**config.mk**
```make
export PLATFORM = asap7
export DESIGN_NAME = uart_tx_fifo
export DESIGN_NICKNAME = d
export VERILOG_FILES = /design/src/rtl/uart_pkg.sv /design/src/rtl/sync_fifo.sv /design/src/rtl/uart_tx_fifo.sv
export SDC_FILE = /design/constraint.sdc
export NUM_CORES = 1
export LEC_CHECK = 0
export ABC_AREA = 1
export BUFFER_PORTS_ARGS = -buffer_cell BUFx2_ASAP7_75t_R
export CORE_MARGIN = 1
export CORE_UTILIZATION = 42
export CORNER = BC
export DETAILED_ROUTE_END_ITERATION = 6
export PLACE_DENSITY = 0.67
export REMOVE_ABC_BUFFERS = 1
export SYNTH_ARGS = -nofsm -noshare
export SYNTH_HDL_FRONTEND = slang
export SYNTH_SLANG_ARGS = --single-unit
```
**constraint.sdc**
```tcl
# times in ps, capacitances in fF
create_clock -name i_CLK -period 355 [get_ports i_CLK]
set_clock_uncertainty 15 [all_clocks]
set_input_delay 53.25 -clock i_CLK [delete_from_list [all_inputs] [get_ports i_CLK]]
set_output_delay 53.25 -clock i_CLK [all_outputs]
set_load 1 [all_outputs]
```
**src/rtl/uart_pkg.sv**
```systemverilog
// Shared definitions for the UART transmitter: frame FSM states, parity
// mode codes and an elaboration-time ceil(log2) helper.
package uart_pkg;

    typedef enum logic [2:0] {
        S_IDLE   = 3'd0,
        S_START  = 3'd1,
        S_DATA   = 3'd2,
        S_PARITY = 3'd3,
        S_STOP   = 3'd4,
        S_BREAK  = 3'd5
    } state_t;

    localparam int PAR_NONE = 0;
    localparam int PAR_EVEN = 1;
    localparam int PAR_ODD  = 2;

    // Smallest r with 2**r >= v; used for counter and pointer widths.
    function automatic int clog2(input int v);
        int r;
        r = 0;
        while ((1 << r) < v) begin
            r = r + 1;
        end
        return r;
    endfunction

endpackage

```
**src/rtl/sync_fifo.sv**
```systemverilog
// Single-clock FIFO with a first-word-fall-through head. Pointers wrap
// naturally; the occupancy counter is one bit wider so full != empty.
module sync_fifo
    import uart_pkg::*;
#(
    parameter int WIDTH = 8,
    parameter int DEPTH = 4
) (
    input  logic                     clk,
    input  logic                     rst_n,
    input  logic                     push,
    input  logic                     pop,
    input  logic [WIDTH-1:0]         wdata,
    output logic [WIDTH-1:0]         rdata,
    output logic                     full,
    output logic                     empty,
    output logic [clog2(DEPTH):0]    level
);

    localparam int PTR_W = clog2(DEPTH);

    logic [WIDTH-1:0] mem [DEPTH];
    logic [PTR_W-1:0] wr_ptr;
    logic [PTR_W-1:0] rd_ptr;
    logic             push_ok;
    logic             pop_ok;

    assign full    = (level == (PTR_W+1)'(DEPTH));
    assign empty   = (level == '0);
    assign push_ok = push && !full;
    assign pop_ok  = pop && !empty;
    assign rdata   = mem[rd_ptr];

    // Storage array; contents need no reset since level gates every read.
    always_ff @(posedge clk) begin
        if (push_ok) begin
            mem[wr_ptr] <= wdata;
        end
    end

    // Pointer and occupancy bookkeeping; push and pop together leave level alone.
    always_ff @(posedge clk or negedge rst_n) begin
        if (!rst_n) begin
            wr_ptr <= '0;
            rd_ptr <= '0;
            level  <= '0;
        end else begin
            if (push_ok) wr_ptr <= wr_ptr + PTR_W'(1);
            if (pop_ok)  rd_ptr <= rd_ptr + PTR_W'(1);
            case ({push_ok, pop_ok})
                2'b10:   level <= level + (PTR_W+1)'(1);
                2'b01:   level <= level - (PTR_W+1)'(1);
                default: level <= level;
            endcase
        end
    end

endmodule

```
**src/rtl/uart_tx_fifo.sv**
```systemverilog
// Configurable UART transmitter fed from a small FIFO. Frames are
// start / DATA_BITS LSB-first / optional parity / STOP_BITS stop, each bit
// CLK_DIV cycles. Queued words go out back-to-back; i_BREAK is honoured only
// between frames and is followed by at least one idle bit time.
module uart_tx_fifo
    import uart_pkg::*;
#(
    parameter int CLK_DIV    = 1250,
    parameter int DATA_BITS  = 8,
    parameter int PARITY     = 0,
    parameter int STOP_BITS  = 1,
    parameter int FIFO_DEPTH = 4
) (
    input  logic                         i_CLK,
    input  logic                         i_RSTn,
    input  logic [DATA_BITS-1:0]         i_WDATA,
    input  logic                         i_WVALID,
    output logic                         o_WREADY,
    input  logic                         i_BREAK,
    output logic                         o_UART_TXD,
    output logic                         o_BUSY,
    output logic [clog2(FIFO_DEPTH):0]   o_LEVEL
);

    localparam int BAUD_W = clog2(CLK_DIV);
    localparam int BIT_W  = clog2(DATA_BITS + 1);

    state_t                 state, state_nx;
    logic [BAUD_W-1:0]      baud, baud_nx;
    logic [BIT_W-1:0]       bitcnt, bitcnt_nx;
    logic [DATA_BITS-1:0]   shift, shift_nx;
    logic                   par, par_nx;
    logic                   txd, txd_nx;
    logic                   hold, hold_nx;
    logic                   load;
    logic                   at_bnd;

    logic                   fifo_full;
    logic                   fifo_empty;
    logic [DATA_BITS-1:0]   fifo_rdata;

    sync_fifo #(
        .WIDTH (DATA_BITS),
        .DEPTH (FIFO_DEPTH)
    ) u_fifo (
        .clk   (i_CLK),
        .rst_n (i_RSTn),
        .push  (i_WVALID),
        .pop   (load),
        .wdata (i_WDATA),
        .rdata (fifo_rdata),
        .full  (fifo_full),
        .empty (fifo_empty),
        .level (o_LEVEL)
    );

    assign o_WREADY   = !fifo_full;
    assign o_UART_TXD = txd;
    assign o_BUSY     = (state != S_IDLE) || !fifo_empty;
    assign at_bnd     = (baud == BAUD_W'(CLK_DIV - 1));

    // Frame sequencing: next state, next line level, and when to pop a word.
    // 'hold' keeps IDLE from starting a frame until a full high bit time has
    // elapsed after a break.
    always_comb begin
        state_nx  = state;
        baud_nx   = baud;
        bitcnt_nx = bitcnt;
        shift_nx  = shift;
        par_nx    = par;
        txd_nx    = txd;
        hold_nx   = hold;
        load      = 1'b0;

        if (state != S_IDLE && state != S_BREAK) begin
            baud_nx = at_bnd ? '0 : baud + BAUD_W'(1);
        end

        case (state)
            S_IDLE: begin
                txd_nx  = 1'b1;
                baud_nx = '0;
                if (hold) begin
                    baud_nx = at_bnd ? '0 : baud + BAUD_W'(1);
                    hold_nx = !at_bnd;
                end
                if (i_BREAK) begin
                    state_nx = S_BREAK;
                    txd_nx   = 1'b0;
                    baud_nx  = '0;
                    hold_nx  = 1'b0;
                end else if (!fifo_empty && (!hold || at_bnd)) begin
                    load = 1'b1;
                end
            end
            S_START: begin
                if (at_bnd) begin
                    state_nx  = S_DATA;
                    txd_nx    = shift[0];
                    shift_nx  = shift >> 1;
                    bitcnt_nx = '0;
                end
            end
            S_DATA: begin
                if (at_bnd) begin
                    if (bitcnt == BIT_W'(DATA_BITS - 1)) begin
                        bitcnt_nx = '0;
                        if (PARITY != PAR_NONE) begin
                            state_nx = S_PARITY;
                            txd_nx   = par;
                        end else begin
                            state_nx = S_STOP;
                            txd_nx   = 1'b1;
                        end
                    end else begin
                        bitcnt_nx = bitcnt + BIT_W'(1);
                        txd_nx    = shift[0];
                        shift_nx  = shift >> 1;
                    end
                end
            end
            S_PARITY: begin
                if (at_bnd) begin
                    state_nx  = S_STOP;
                    txd_nx    = 1'b1;
                    bitcnt_nx = '0;
                end
            end
            S_STOP: begin
                if (at_bnd) begin
                    if (bitcnt == BIT_W'(STOP_BITS - 1)) begin
                        bitcnt_nx = '0;
                        if (!fifo_empty && !i_BREAK) begin
                            load = 1'b1;
                        end else begin
                            state_nx = S_IDLE;
                            txd_nx   = 1'b1;
                        end
                    end else begin
                        bitcnt_nx = bitcnt + BIT_W'(1);
                    end
                end
            end
            S_BREAK: begin
                txd_nx  = 1'b0;
                baud_nx = '0;
                if (!i_BREAK) begin
                    state_nx = S_IDLE;
                    txd_nx   = 1'b1;
                    hold_nx  = 1'b1;
                end
            end
            default: begin
                state_nx = S_IDLE;
                txd_nx   = 1'b1;
            end
        endcase

        // Popping the head always launches a start bit on the same edge.
        if (load) begin
            state_nx  = S_START;
            txd_nx    = 1'b0;
            baud_nx   = '0;
            bitcnt_nx = '0;
            shift_nx  = fifo_rdata;
            par_nx    = (^fifo_rdata) ^ (PARITY == PAR_ODD);
        end
    end

    // FSM and datapath registers; reset drives the line high immediately.
    always_ff @(posedge i_CLK or negedge i_RSTn) begin
        if (!i_RSTn) begin
            state  <= S_IDLE;
            baud   <= '0;
            bitcnt <= '0;
            shift  <= '0;
            par    <= 1'b0;
            txd    <= 1'b1;
            hold   <= 1'b0;
        end else begin
            state  <= state_nx;
            baud   <= baud_nx;
            bitcnt <= bitcnt_nx;
            shift  <= shift_nx;
            par    <= par_nx;
            txd    <= txd_nx;
            hold   <= hold_nx;
        end
    end

endmodule
```
**Yosys cells after proc, flatten, opt, wreduce, memory -nomap -nowiden**

Memories as Yosys holds them, arrays and structs flattened.
Index checks and enable logic that the tools add are counted.

- Bits in registers: 35
- Word-level logic and storage cells: 119
- RAM bits: 32
- Bits of input ports: 12
- Memories: 1

Memory list:

| memory | words | width | read ports | clocked after memory_dff | write ports | RTL line | source |
|---|---|---|---|---|---|---|---|
| u_fifo.mem | 4 | 8 | 1 | 0 | 1 | sync_fifo.sv:22 | `logic [WIDTH-1:0] mem [DEPTH];` |

- $add $sub $neg: 6
- Mux-type cells: 52
- Reduce and logical (&&, ||, !) cells: 28
- Equal/unequal tests: 23

Operators with widths:

| operator | count |
|---|---|
| 2-to-1 mux 11 bit | 5 |
| 2-to-1 mux 8 bit | 4 |
| 2-to-1 mux 3 bit | 10 |
| != test 3 x 2 -> 1 bit, second input constant | 10 |
| 2-to-1 mux 4 bit | 6 |
| case mux 11 bit (2 select lines) | 1 |
| 2-to-1 mux 1 bit | 19 |
| case mux 3 bit (6 select lines) | 1 |
| case mux 8 bit (2 select lines) | 1 |
| case mux 4 bit (3 select lines) | 1 |
| adder 11 x 1 -> 11 bit, second input constant | 1 |
| equality test 11 bit, second input constant | 1 |
| equality test 3 bit, second input constant | 3 |
| AND reduction 9 bit | 1 |
| AND reduction 4 bit | 2 |
| nonzero test 4 bit | 2 |
| equality test 3 x 2 -> 1 bit, second input constant | 2 |
| zero test 3 bit | 2 |
| case mux 3 bit (2 select lines) | 1 |
| AND reduction 6 bit | 1 |
| nonzero test 3 bit | 2 |
| logical AND 1 bit | 5 |
| zero test 1 bit | 5 |
| case mux 1 bit (5 select lines) | 1 |
| other kinds (17) | 22 |

**Longest topological paths before layout**

Gate-level depths: netlist of the first run.

- Depth in word-level cells: 10
- Mapped depth: 11

**Modules after synthesis**

From an unflattened synthesis of the first run, not the netlist that was laid out.

- Cell total of the unflattened synthesis: 427
- Area total of the unflattened synthesis: 57.052 µm²

Modules (own cells, without submodules):

| module | area each (µm²) | cells each | instances |
|---|---|---|---|
| uart_tx_fifo | 30.297 | 236 | 1 |
| sync_fifo | 26.754 | 191 | 1 |

**Least setup slack after synthesis of the first run**

OpenSTA, ideal clock, no wires.

- Kind: register to register
- From: register state[1]
- To: register shift[6]
- Stages on the path, launching flop included: 9
- Setup time: 15.0 ps
- Data required time: 325.0 ps
- Setup slack: 117.3 ps
- Data arrival time: 207.7 ps
- Period minus slack after synthesis: 237.7 ps
- Path through: DFFASRHQNx1 INVx1 AND3x1 NAND2x1 AND2x2 NOR2x1 NOR2x2 AND2x4 AOI21x1

- Longest elaborated chain between the ends: 4

RTL lines:

| item | RTL line | source |
|---|---|---|
| start, declared | uart_tx_fifo.sv:28 | `state_t state, state_nx;` |
| start signal, assigned | uart_tx_fifo.sv:181 | `state <= state_nx;` |
| equality test 3 bit or zero test 3 bit (tied branches) | uart_tx_fifo.sv:79 | `case (state)` |
| case mux 1 bit (2 select lines) | uart_tx_fifo.sv:79 |  |
| != test 3 x 2 -> 1 bit (no source line) or nonzero test 3 bit (tied branches) | - |  |
| AND reduction 4 bit (no source line) | - |  |
| end signal, assigned | uart_tx_fifo.sv:184 | `shift <= shift_nx;` |
| end, declared | uart_tx_fifo.sv:31 | `logic [DATA_BITS-1:0] shift, shift_nx;` |

Parallel ways exist; a longest one is shown, timed or not.
A chain may end at the register's enable or synchronous reset.

**Final worst setup path of the first run**

- From: register state[0]
- To: register u_fifo.level[0]

- Longest elaborated chain between the ends: 5

RTL lines:

| item | RTL line | source |
|---|---|---|
| equality test 3 bit or zero test 3 bit (tied branches) | uart_tx_fifo.sv:79 |  |
| case mux 1 bit (2 select lines) (*) | uart_tx_fifo.sv:79 |  |
| logical AND 1 bit (*) | sync_fifo.sv:31 | `assign pop_ok = pop && !empty;` |
| equality test 2 x 1 -> 1 bit or equality test 2 bit (tied branches) | sync_fifo.sv:50 | `case ({push_ok, pop_ok})` |
| case mux 3 bit (2 select lines) or nonzero test 2 bit (tied branches) | - |  |
| end signal, assigned | sync_fifo.sv:51 | `2'b10: level <= level + (PTR_W+1)'(1);` |
| end signal, assigned | sync_fifo.sv:52 | `2'b01: level <= level - (PTR_W+1)'(1);` |
| end signal, assigned | sync_fifo.sv:53 | `default: level <= level;` |
| end, declared | sync_fifo.sv:17 | `output logic [clog2(DEPTH):0] level` |

Every way passes the cells marked *; elsewhere a longest branch is shown, timed or not.

==> impl_metrics.csv, run 1 <==
group,metric,value,unit
power_and_ir_drop,combPwrFrac,45.6,%
clock_network,tritoncts,"done",
logic_synthesis,ys_top_cells_by_area,"DFFASRHQNx1, DFFHQNx1, AO21x1",
logic_synthesis,synth_cell_types,34,
logic_synthesis,yosys.area_share.simple,27.0,%
logic_synthesis,ys_warn_count,1,
sta,clock.fmax,3.49,GHz
route,drtIter0Drc,54,
cells_and_area,antenna_cells,0,
sta,tightest_slew,115,ps
clock_network,cts_sinks,67,
power_and_ir_drop,power.net_switching,0.574,mW
logic_synthesis,syn_avg_cell_area,0.134,µm²
route,avgViaCountPerCell,6.15,
critical_path,critPathCapture,"u_fifo.level[0]$_DFFE_PN0P_",
critical_path,cpPeakStageDelay,70,ps
floorplan,fp.dieW,13.2,µm
cells_and_area,synthToLayoutAreaGrowth,11.3,%
placement,dp_hpwl,602,µm
power_and_ir_drop,power,1.50,mW
logic_synthesis,netlist.area_leader.share,25.1,%
cells_and_area,multiInputGateArea,26.7,µm²
logic_synthesis,ys.flop_type,"DFFASRHQNx1",
cells_and_area,num-nets-final,455,
logic_synthesis,synth_area,52.8,µm²
logic_synthesis,yosysTopAreaCell,"DFFASRHQNx1",
route,drt-total-wl,836,µm
cells_and_area,drive_gt1_share,19.6,%
cells_and_area,regArea,22.6,µm²
critical_path,worstRegToRegCells,8,
global_routing,grt_start_max_net_pins,36,
cells_and_area,final_cell_mix,"AO21x1, NOR2x1, NAND2x1",
sta,tns,0,ps
power_and_ir_drop,p_leak,30.5,nW
critical_path,cp-start-kind,"flip-flop",
logic_synthesis,synth-seq-cells,67,
route,drc,0,
route,vias,3257,
placement,io_buffers,17,
logic_synthesis,synth-async-reset-ratio,52.2,%
clock_network,cts_setup_buffers,0,
sta,hold_viol_final,0,
critical_path,cpLargestDelayFamily,"flip-flops",
global_routing,grt_pass1_vias,3164,
floorplan,rows,41,
clock_network,cts-root-buf,"BUFx4",
floorplan,core-area,124,µm²
global_routing,grt_pass1_wl,1.43,mm
global_routing,gr-total-overflow,0,
sta,finalSetupViolCount,0,
sta,fin_crit_sh,80.6,%
power_and_ir_drop,internal_power,0.928,mW
clock_network,cts.path.max_buffers,2,
cells_and_area,final_common_cell,"AO21x1",
route,drt_pre_antenna_iters,4,
critical_path,slowest_stage,"DFFASRHQNx1",
clock_network,hold_buffers,0,
cells_and_area,post-route-cell-area,58.8,µm²
hold_path,min_path_type,"input port to flip-flop",
power_and_ir_drop,p_seq_share,38.3,%
run,max_cap_violations,0,
run_status,status,"finished clean",
sta,relSlewSlack,64.2,%
power_and_ir_drop,power.share.switching,38.2,%
global_routing,grt_usage,6.37,%
logic_synthesis,synth_adder_area_share,0,%
critical_path,path_buf_inv,1,
logic_synthesis,synth_xor_area_share,2.18,%
power_and_ir_drop,clkPwrFrac,16.1,%
floorplan,initial_utilization,42.7,%
clock_network,clk_latency,47,ps
route,ant_nets,0,
logic_synthesis,synth_compound_area_share,21.4,%
critical_path,cp.arrival,303,ps
clock_network,cts-resized-gates,0,
floorplan,die_h,13.2,µm
floorplan,die-area,175,µm²
logic_synthesis,synth-seq-area-share,42.8,%
logic_synthesis,synth_comb_area_leader,"simple AND/OR/NAND/NOR gates",
critical_path,critical_path_required,372,ps
critical_path,reg2reg_to,"u_fifo.level[0]$_DFFE_PN0P_",
placement,place_congestion,0.511,
placement,dpl_cell_area,56.7,µm²
clock_network,clk_pin_slew,17,ps
critical_path,crit-reg2reg-launch,"state[0]$_DFFE_PN0P_",
cells_and_area,fillers,631,
critical_path,regToRegSetupSlack,69,ps
sta,grt_setup_unrepaired,"no",
critical_path,cp_cell_sequence,"NAND2x2 > OR2x6 > NOR2x2 > INVx2 > NOR2x2 > OAI21x1 > XOR2x1 > XOR2x1",
sta,final-max-slew-violation-count,0,
logic_synthesis,synthCells,394,
power_and_ir_drop,p_per_area,25600,nW/µm²
route,wl_per_cell,1.58,µm
sta,period_minus_slack,286,ps
clock_network,cts-buffers-inserted,9,
critical_path,worstPathMaxFanout,17,
clock_network,htreeDepth,3,
floorplan,boundaryPins,18,
critical_path,cp.depth,8,
critical_path,crit_start,"state[0]$_DFFE_PN0P_",
critical_path,setup.worst_path.class,"flip-flop to flip-flop",
power_and_ir_drop,max-vdd-ir-drop,0.0118,V
critical_path,end_kind,"flip-flop",
[area by class of cell]
| class | count | share of cell area [%] |
|---|---|---|
| well taps | 82 | 4.07 |
| repair buffers | 18 | 2.26 |
| clock inverters | 2 | 0.298 |
| flip-flops and latches | 67 | 38.5 |
| tie cells | 35 | 2.61 |
| multi-input cells | 264 | 45.4 |
| inverters | 48 | 3.72 |
| clock buffers | 14 | 3.18 |
[power groups by stage]
stage	registers (mW)	clock network, mW	logic [mW]
6_report	0.576	0.242	0.685
5_1_grt	0.584	0.256	0.721
4_1_cts	0.576	0.246	0.688
3_5_place_dp	0.585	0	0.686
3_3_place_gp	0.584	0	0.681
2_1_floorplan	0.581	0	0.606
[synth_stat cells, types with 5 or more instances]
library cell  instances
AO21x1               66
NOR2x1               47
OA21x2               19
AND3x1               21
AOI21x1               6
AND2x2                8
INVx2                 6
DFFHQNx1             32
OAI21x1               7
XOR2x2                5
BUFx2                 6
AOI22x1               6
NOR2x2                7
BUFx3                 5
NAND2x1              43
NAND3x1               5
DFFASRHQNx1          35
INVx1                42
[stage by stage]
stage | setup slack [ps] | util [%] | instances | hold WS [ps]
after global routing | 60.2 | 47.5 | 530 | 3.32
after CTS | 69.3 | 47.5 | 530 | 5.16
final | 68.8 | 47.5 | 530 | 7.09
after global placement | 78.0 | 45.8 | 514 | 22.8
after floorplan | 94.4 | - | 414 | 12.5
after detailed placement | 72.8 | 45.8 | 514 | 23.8
[registers in the layout (all words and copies together), names as in the netlist]
signal,cells
u_fifo.wr_ptr,2
o_UART_TXD,1
u_fifo.level,3
bitcnt,4
hold,1
shift,8
state,3
baud,11
u_fifo.mem,32
u_fifo.rd_ptr,2
[cell families (layout without fill, tap and decap cells)]
| family | after synthesis | after routing |
|---|---|---|
| flops | 67 | 67 |
| simple gates | 145 | 145 |
| xor+xnor | 7 | 7 |
| other cells | 1 | 35 |
| buf+inv | 62 | 82 |
| compound gates | 112 | 112 |
[routing by layer]
metal	vias up	wire length (µm)	GRT usage (%)
M1	1348	-	-
M2	1775	346	14.4
M3	113	414	12.3
M4	21	52	2.21
M5	0	22	2.44
M6	0	0	0
M7	-	0	0
[how the worst min path moves through the flow]
stage | from | to | slack, ps | cells past startpoint
floorplan | i_RSTn | o_UART_TXD$_DFFE_PN1P_ | 12 | 0
global placement | shift[7]$_DFFE_PN0P_ | shift[7]$_DFFE_PN0P_ | 23 | 1
detailed placement | shift[7]$_DFFE_PN0P_ | shift[7]$_DFFE_PN0P_ | 24 | 1
CTS | i_WDATA[2] | u_fifo.mem[2][2]$_DFFE_PP_ | 5 | 2
global route | i_WDATA[2] | u_fifo.mem[2][2]$_DFFE_PP_ | 3 | 2
finish | i_WDATA[3] | u_fifo.mem[3][3]$_DFFE_PP_ | 7 | 2
[worst reg2reg max path, stage by stage, from the launching register on]
cell and delay, ps:
DFFASRHQNx1 70, NAND2x2 29, OR2x6 24, NOR2x2 9, INVx2 7, NOR2x2 10
OAI21x1 54, XOR2x1 35, XOR2x1 20
No activity file was read; power rests on OpenSTA's default activity.
==> run 2: changes to the inputs <==
==> constraint.sdc (replaced) <==
# times in ps, capacitances in fF
create_clock -name i_CLK -period 268 [get_ports i_CLK]
set_clock_uncertainty 15 [all_clocks]
set_input_delay 40.2 -clock i_CLK [delete_from_list [all_inputs] [get_ports i_CLK]]
set_output_delay 40.2 -clock i_CLK [all_outputs]
set_load 1 [all_outputs]
==> run 2 against run 1 <==
Register-to-register slack got worse by 54 ps. Sequential power rose by 31%. Largest cell class unchanged. First-iteration DRC count fell by 11%. Die area did not move. Cell count rose by 3.4%.
==> impl_metrics.csv, run 2 (synthesis results as in run 1) <==
group,metric,value,unit
run_status,status,"finished clean",
cells_and_area,fillers,651,
power_and_ir_drop,max-vdd-ir-drop,0.0101,V
power_and_ir_drop,p_per_area,32800,nW/µm²
route,avgViaCountPerCell,6.20,
critical_path,critical_path_required,286,ps
clock_network,tritoncts,"done",
cells_and_area,regMostFlops,"u_fifo.mem",
route,drt_pre_antenna_iters,3,
cells_and_area,regArea,22.6,µm²
sta,hold_viol_final,0,
critical_path,setup.worst_path.class,"flip-flop to flip-flop",
clock_network,clk_latency,47,ps
global_routing,grt_pass1_wl,1.50,mm
critical_path,worstPathMaxFanout,11,
sta,final-max-slew-violation-count,0,
cells_and_area,largest_register_ff_count,32,
hold_path,min_path_type,"input port to flip-flop",
critical_path,end_kind,"flip-flop",
cells_and_area,top_regs,"u_fifo.mem (32), baud (11), shift (8)",
route,drtIter0Drc,48,
critical_path,path_buf_inv,1,
sta,grt_setup_unrepaired,"no",
sta,clock.fmax,3.95,GHz
clock_network,cts-buffers-inserted,9,
sta,tns,0,ps
cells_and_area,multiInputGateArea,26.7,µm²
sta,holdWs,4.55,ps
sta,relSlewSlack,64.0,%
cells_and_area,num-nets-final,473,
sta,period_minus_slack,253,ps
cells_and_area,final_common_cell,"AO21x1",
global_routing,grt_start_max_net_pins,36,
clock_network,cts_sinks,67,
route,drt-total-wl,870,µm
sta,finalWorstSetupSlack,14.7,ps
clock_network,hold_buffers,9,
placement,io_buffers,17,
critical_path,cpLargestDelayFamily,"simple AND/OR/NAND/NOR gates",
cells_and_area,fin_util,48.3,%
sta,finalSetupViolCount,0,
route,wl_per_cell,1.59,µm
floorplan,die_h,13.2,µm
route,ant_nets,0,
sta,tightest_slew,115,ps
placement,dp_hpwl,635,µm
placement,place_congestion,0.565,
global_routing,grt_pass1_vias,3324,
clock_network,cts.path.max_buffers,2,
clock_network,htreeDepth,3,
floorplan,rows,41,
placement,place_ws,16.8,ps
clock_network,cts-resized-gates,0,
clock_network,cts-root-buf,"BUFx4",
critical_path,cp.arrival,271,ps
critical_path,cpPeakStageDelay,56,ps
power_and_ir_drop,power,1.96,mW
run,max_cap_violations,0,
critical_path,cp_cell_sequence,"NOR2x2 > INVx2 > NOR2x1 > NAND3x1 > NOR2x2 > OAI21x1 > XOR2x1 > XOR2x1",
floorplan,initial_utilization,42.7,%
cells_and_area,final_cell_mix,"AO21x1, NOR2x1, NAND2x1",
cells_and_area,synthToLayoutAreaGrowth,13.2,%
floorplan,core-area,124,µm²
critical_path,slowest_stage,"DFFASRHQNx1",
floorplan,die-area,175,µm²
route,vias,3399,
clock_network,cts_setup_buffers,0,
critical_path,cp-start-kind,"flip-flop",
cells_and_area,antenna_cells,0,
global_routing,grt_usage,6.54,%
cells_and_area,drive_gt1_share,22.7,%
clock_network,clk_pin_slew,19,ps
route,drc,0,
power_and_ir_drop,p_leak,31.4,nW
sta,fin_crit_sh,94.5,%
floorplan,fp.dieW,13.2,µm
floorplan,boundaryPins,18,
global_routing,gr-total-overflow,0,
[run 2: cell count changes in the layout (fill, tap and decap cells not counted), sizes merged]
cell,before,now
BUF,32,46
INV,50,54
[run 2: per-layer routing]
layer | global-route usage (%) | share of wire, % | wire length [µm] | up-vias
M1 | - | - | - | 1385
M2 | 14.6 | 40 | 351 | 1867
M3 | 13.2 | 51 | 443 | 120
M4 | 1.81 | 6.1 | 53 | 27
M5 | 2.44 | 2.5 | 22 | 0
M6 | 0 | 0 | 0 | 0
M7 | 0 | 0 | 0 | -
[run 2: worst min-delay path, delay by kind of cell]
kind                   cells  cell delay [ps]
buffers and inverters      2               25
AOI/OAI and AO/OA          1               15
[run 2: worst paths after layout]
check	startpoint	to	cells after the start	slack, ps
setup / recovery	baud[6]$_DFF_PN0_	u_fifo.level[0]$_DFFE_PN0P_	8	15
setup reg to reg	baud[6]$_DFF_PN0_	u_fifo.level[0]$_DFFE_PN0P_	8	15
hold / removal	i_WDATA[7]	u_fifo.mem[2][7]$_DFFE_PP_	3	5
min in group asynchronous	i_RSTn	bitcnt[0]$_DFFE_PN0P_	2	7
hold reg to reg	shift[7]$_DFFE_PN0P_	shift[7]$_DFFE_PN0P_	1	23
max in group asynchronous	i_RSTn	o_UART_TXD$_DFFE_PN1P_	2	185
[run 2: where the power goes]
group	total [mW]	switching, mW	leakage, nW	internal [mW]
Combinational	0.946	0.491	21.4	0.455
Clock	0.263	0.160	1.22	0.103
Sequential	0.752	0.138	8.78	0.613
[run 2: layout make-up]
| class | instances | share of cell area, % |
|---|---|---|
| Tap cell | 82 | 4.00 |
| Clock buffer | 10 | 1.66 |
| Timing Repair Buffer | 36 | 4.64 |
| Clock inverter | 6 | 1.02 |
| Sequential cell | 67 | 37.8 |
| Tie cell | 35 | 2.56 |
| Inverter | 48 | 3.66 |
| Multi-Input combinational cell | 264 | 44.6 |
[run 2: metrics by stage]
stage | cell area (µm²) | std cells
floorplan | 53.0 | 414
global placement | 57.5 | 523
detailed placement | 57.5 | 523
CTS | 59.8 | 548
global route | 59.8 | 548
finish | 59.8 | 548
==> run 3: changes to the inputs <==
--- a/config.mk
+++ b/config.mk
@@ -10,6 +10,7 @@
 export CORE_MARGIN = 1
 export CORE_UTILIZATION = 42
 export CORNER = BC
+export CTS_BUF_LIST = BUFx8_ASAP7_75t_R
 export DETAILED_ROUTE_END_ITERATION = 6
 export PLACE_DENSITY = 0.67
 export REMOVE_ABC_BUFFERS = 1
==> constraint.sdc (replaced) <==
# times in ps, capacitances in fF
create_clock -name i_CLK -period 240 [get_ports i_CLK]
set_clock_uncertainty 15 [all_clocks]
set_input_delay 36 -clock i_CLK [delete_from_list [all_inputs] [get_ports i_CLK]]
set_output_delay 36 -clock i_CLK [all_outputs]
set_load 1 [all_outputs]
==> run 3 against run 2 <==
Power grew 21%. First-iteration DRC count is 4.2% higher. Sequential share of layout area down 2.2 points. Critical endpoint is now shift[3]$_DFFE_PN0P_. Register-to-register slack got worse by 9 ps. Global-route usage about the same. Routed wire length increased by 2.0%. Combinational power increased by 23%. Worst setup slack lost 9.3 ps. Highest routed layer unchanged.
==> impl_metrics.csv, run 3 (synthesis results as in run 1) <==
group,metric,value,unit
run_status,status,"finished clean",
route,vias,3531,
critical_path,regToRegSetupSlack,5,ps
sta,holdWs,0.736,ps
route,drtIter0Drc,50,
route,ant_nets,0,
global_routing,grt_start_max_net_pins,22,
sta,final-max-slew-violation-count,0,
route,drt_pre_antenna_iters,2,
power_and_ir_drop,p_leak,35.8,nW
clock_network,cts_sinks,67,
critical_path,setup.worst_path.class,"flip-flop to flip-flop",
critical_path,critPathCapture,"shift[3]$_DFFE_PN0P_",
hold_path,min_path_type,"input port to async pin",
global_routing,gr-total-overflow,0,
route,avgViaCountPerCell,6.12,
clock_network,cts-root-buf,"BUFx8",
cells_and_area,largest_register_ff_count,32,
floorplan,boundaryPins,18,
sta,finalSetupViolCount,0,
critical_path,worstRegToRegCells,10,
critical_path,critical_path_required,252,ps
clock_network,tritoncts,"done",
route,drc,0,
sta,clock.fmax,4.26,GHz
floorplan,rows,41,
critical_path,reg2reg_to,"shift[3]$_DFFE_PN0P_",
placement,io_buffers,17,
critical_path,cp.arrival,247,ps
placement,dpl_cell_area,59.8,µm²
cells_and_area,antenna_cells,0,
floorplan,die-area,175,µm²
cells_and_area,drive_gt1_share,27.5,%
clock_network,clk_pin_slew,12,ps
floorplan,initial_utilization,42.7,%
cells_and_area,num-nets-final,502,
floorplan,core-area,124,µm²
global_routing,grt_pass1_wl,1.50,mm
cells_and_area,regMostFlops,"u_fifo.mem",
sta,tightest_slew,98.0,ps
global_routing,grt_usage,6.56,%
sta,period_minus_slack,235,ps
power_and_ir_drop,power,2.37,mW
critical_path,crit_start,"baud[7]$_DFF_PN0_",
cells_and_area,final_common_cell,"AO21x1",
sta,grt_setup_unrepaired,"no",
cells_and_area,final_cell_mix,"AO21x1, NOR2x1, INVx1, NAND2x1, BUFx3",
power_and_ir_drop,p_per_area,37300,nW/µm²
cells_and_area,synthToLayoutAreaGrowth,20.2,%
critical_path,cp-start-kind,"flip-flop",
clock_network,cts-buffers-inserted,9,
power_and_ir_drop,max-vdd-ir-drop,0.0126,V
critical_path,end_kind,"flip-flop",
placement,dp_hpwl,644,µm
clock_network,htreeDepth,3,
sta,fin_crit_sh,97.8,%
critical_path,crit-reg2reg-launch,"baud[7]$_DFF_PN0_",
cells_and_area,top_regs,"u_fifo.mem (32), baud (11), shift (8)",
route,drt-total-wl,887,µm
sta,relSlewSlack,69.4,%
floorplan,fp.dieW,13.2,µm
placement,place_congestion,0.507,
cells_and_area,post-route-cell-area,63.5,µm²
global_routing,grt_pass1_vias,3334,
critical_path,worstPathMaxFanout,6,
clock_network,clk_latency,40,ps
clock_network,cts.path.max_buffers,2,
sta,hold_viol_final,0,
route,wl_per_cell,1.54,µm
run,max_cap_violations,0,
floorplan,die_h,13.2,µm
[run 3: changes by cell type in the layout (fill, tap and decap cells not counted), sizes merged]
cell     before  now
INV          54   53
BUF          46   75
CKINVDC       0    1
[run 3: worst max-delay path, cell delays in order, from the launching register on]
cell and delay, ps:
DFFASRHQNx1 50, NOR2x2 13, INVx2 10, NOR2x1 10, NAND3x1 22, BUFx3 20
OA21x2 17, NOR2x1 13, BUFx3 20, AO21x1 18, AOI22x1 11
[run 3: routing by layer]
metal,wire [µm],up-vias,GRT usage [%],share of wire (%)
M1,-,1442,-,-
M2,378,1958,15.0,43
M3,439,109,13.0,49
M4,45,22,1.60,5.1
M5,23,0,2.60,2.6
M6,0,0,0,0
M7,0,-,0,0
[run 3: repair_timing]
item | 4_1_cts | 5_1_grt
endpoints found under the hold margin | 46 | 0
gates resized for setup | 0 | 1
endpoints found under the setup margin | 0 | 9
hold buffers | 9 | 0
setup buffers | 0 | 4
[run 3: through the flow]
step                      setup TNS [ps]  instances  setup WS [ps]  utilization (%)
final                                  0        577           5.32             51.3
after detailed placement               0        548           6.52             48.3
after global placement                 0        548           12.0             48.3
after global routing                   0        577         0.0177             51.3
after CTS                              0        573           3.12             50.9
after floorplan                     -151        414          -20.6                -
[run 3: worst min-delay path by stage]
stage	start	endpoint	slack, ps	depth (start not counted)
final	i_RSTn	bitcnt[2]$_DFFE_PN0P_	0.7	2
after detailed placement	shift[7]$_DFFE_PN0P_	shift[7]$_DFFE_PN0P_	24	1
after CTS	i_RSTn	bitcnt[2]$_DFFE_PN0P_	0.3	2
after global routing	i_RSTn	bitcnt[2]$_DFFE_PN0P_	0.3	2
after floorplan	i_RSTn	o_UART_TXD$_DFFE_PN1P_	-5	0
after global placement	shift[7]$_DFFE_PN0P_	shift[7]$_DFFE_PN0P_	23	1
[run 3: power by group]
group          leakage, nW  internal (mW)  switching (mW)
clock                 1.97          0.206           0.184
sequential            8.78          0.687           0.132
combinational         25.0          0.568           0.590
[run 3: area by class of cell]
type,instances,area (µm²)
tie cells,35,1.53
inverters,48,2.19
clock inverters,6,0.787
repair buffers,65,5.48
well taps,82,2.39
clock buffers,10,1.75
fillers,666,60.3
flip-flops and latches,67,22.6
multi-input cells,264,26.7
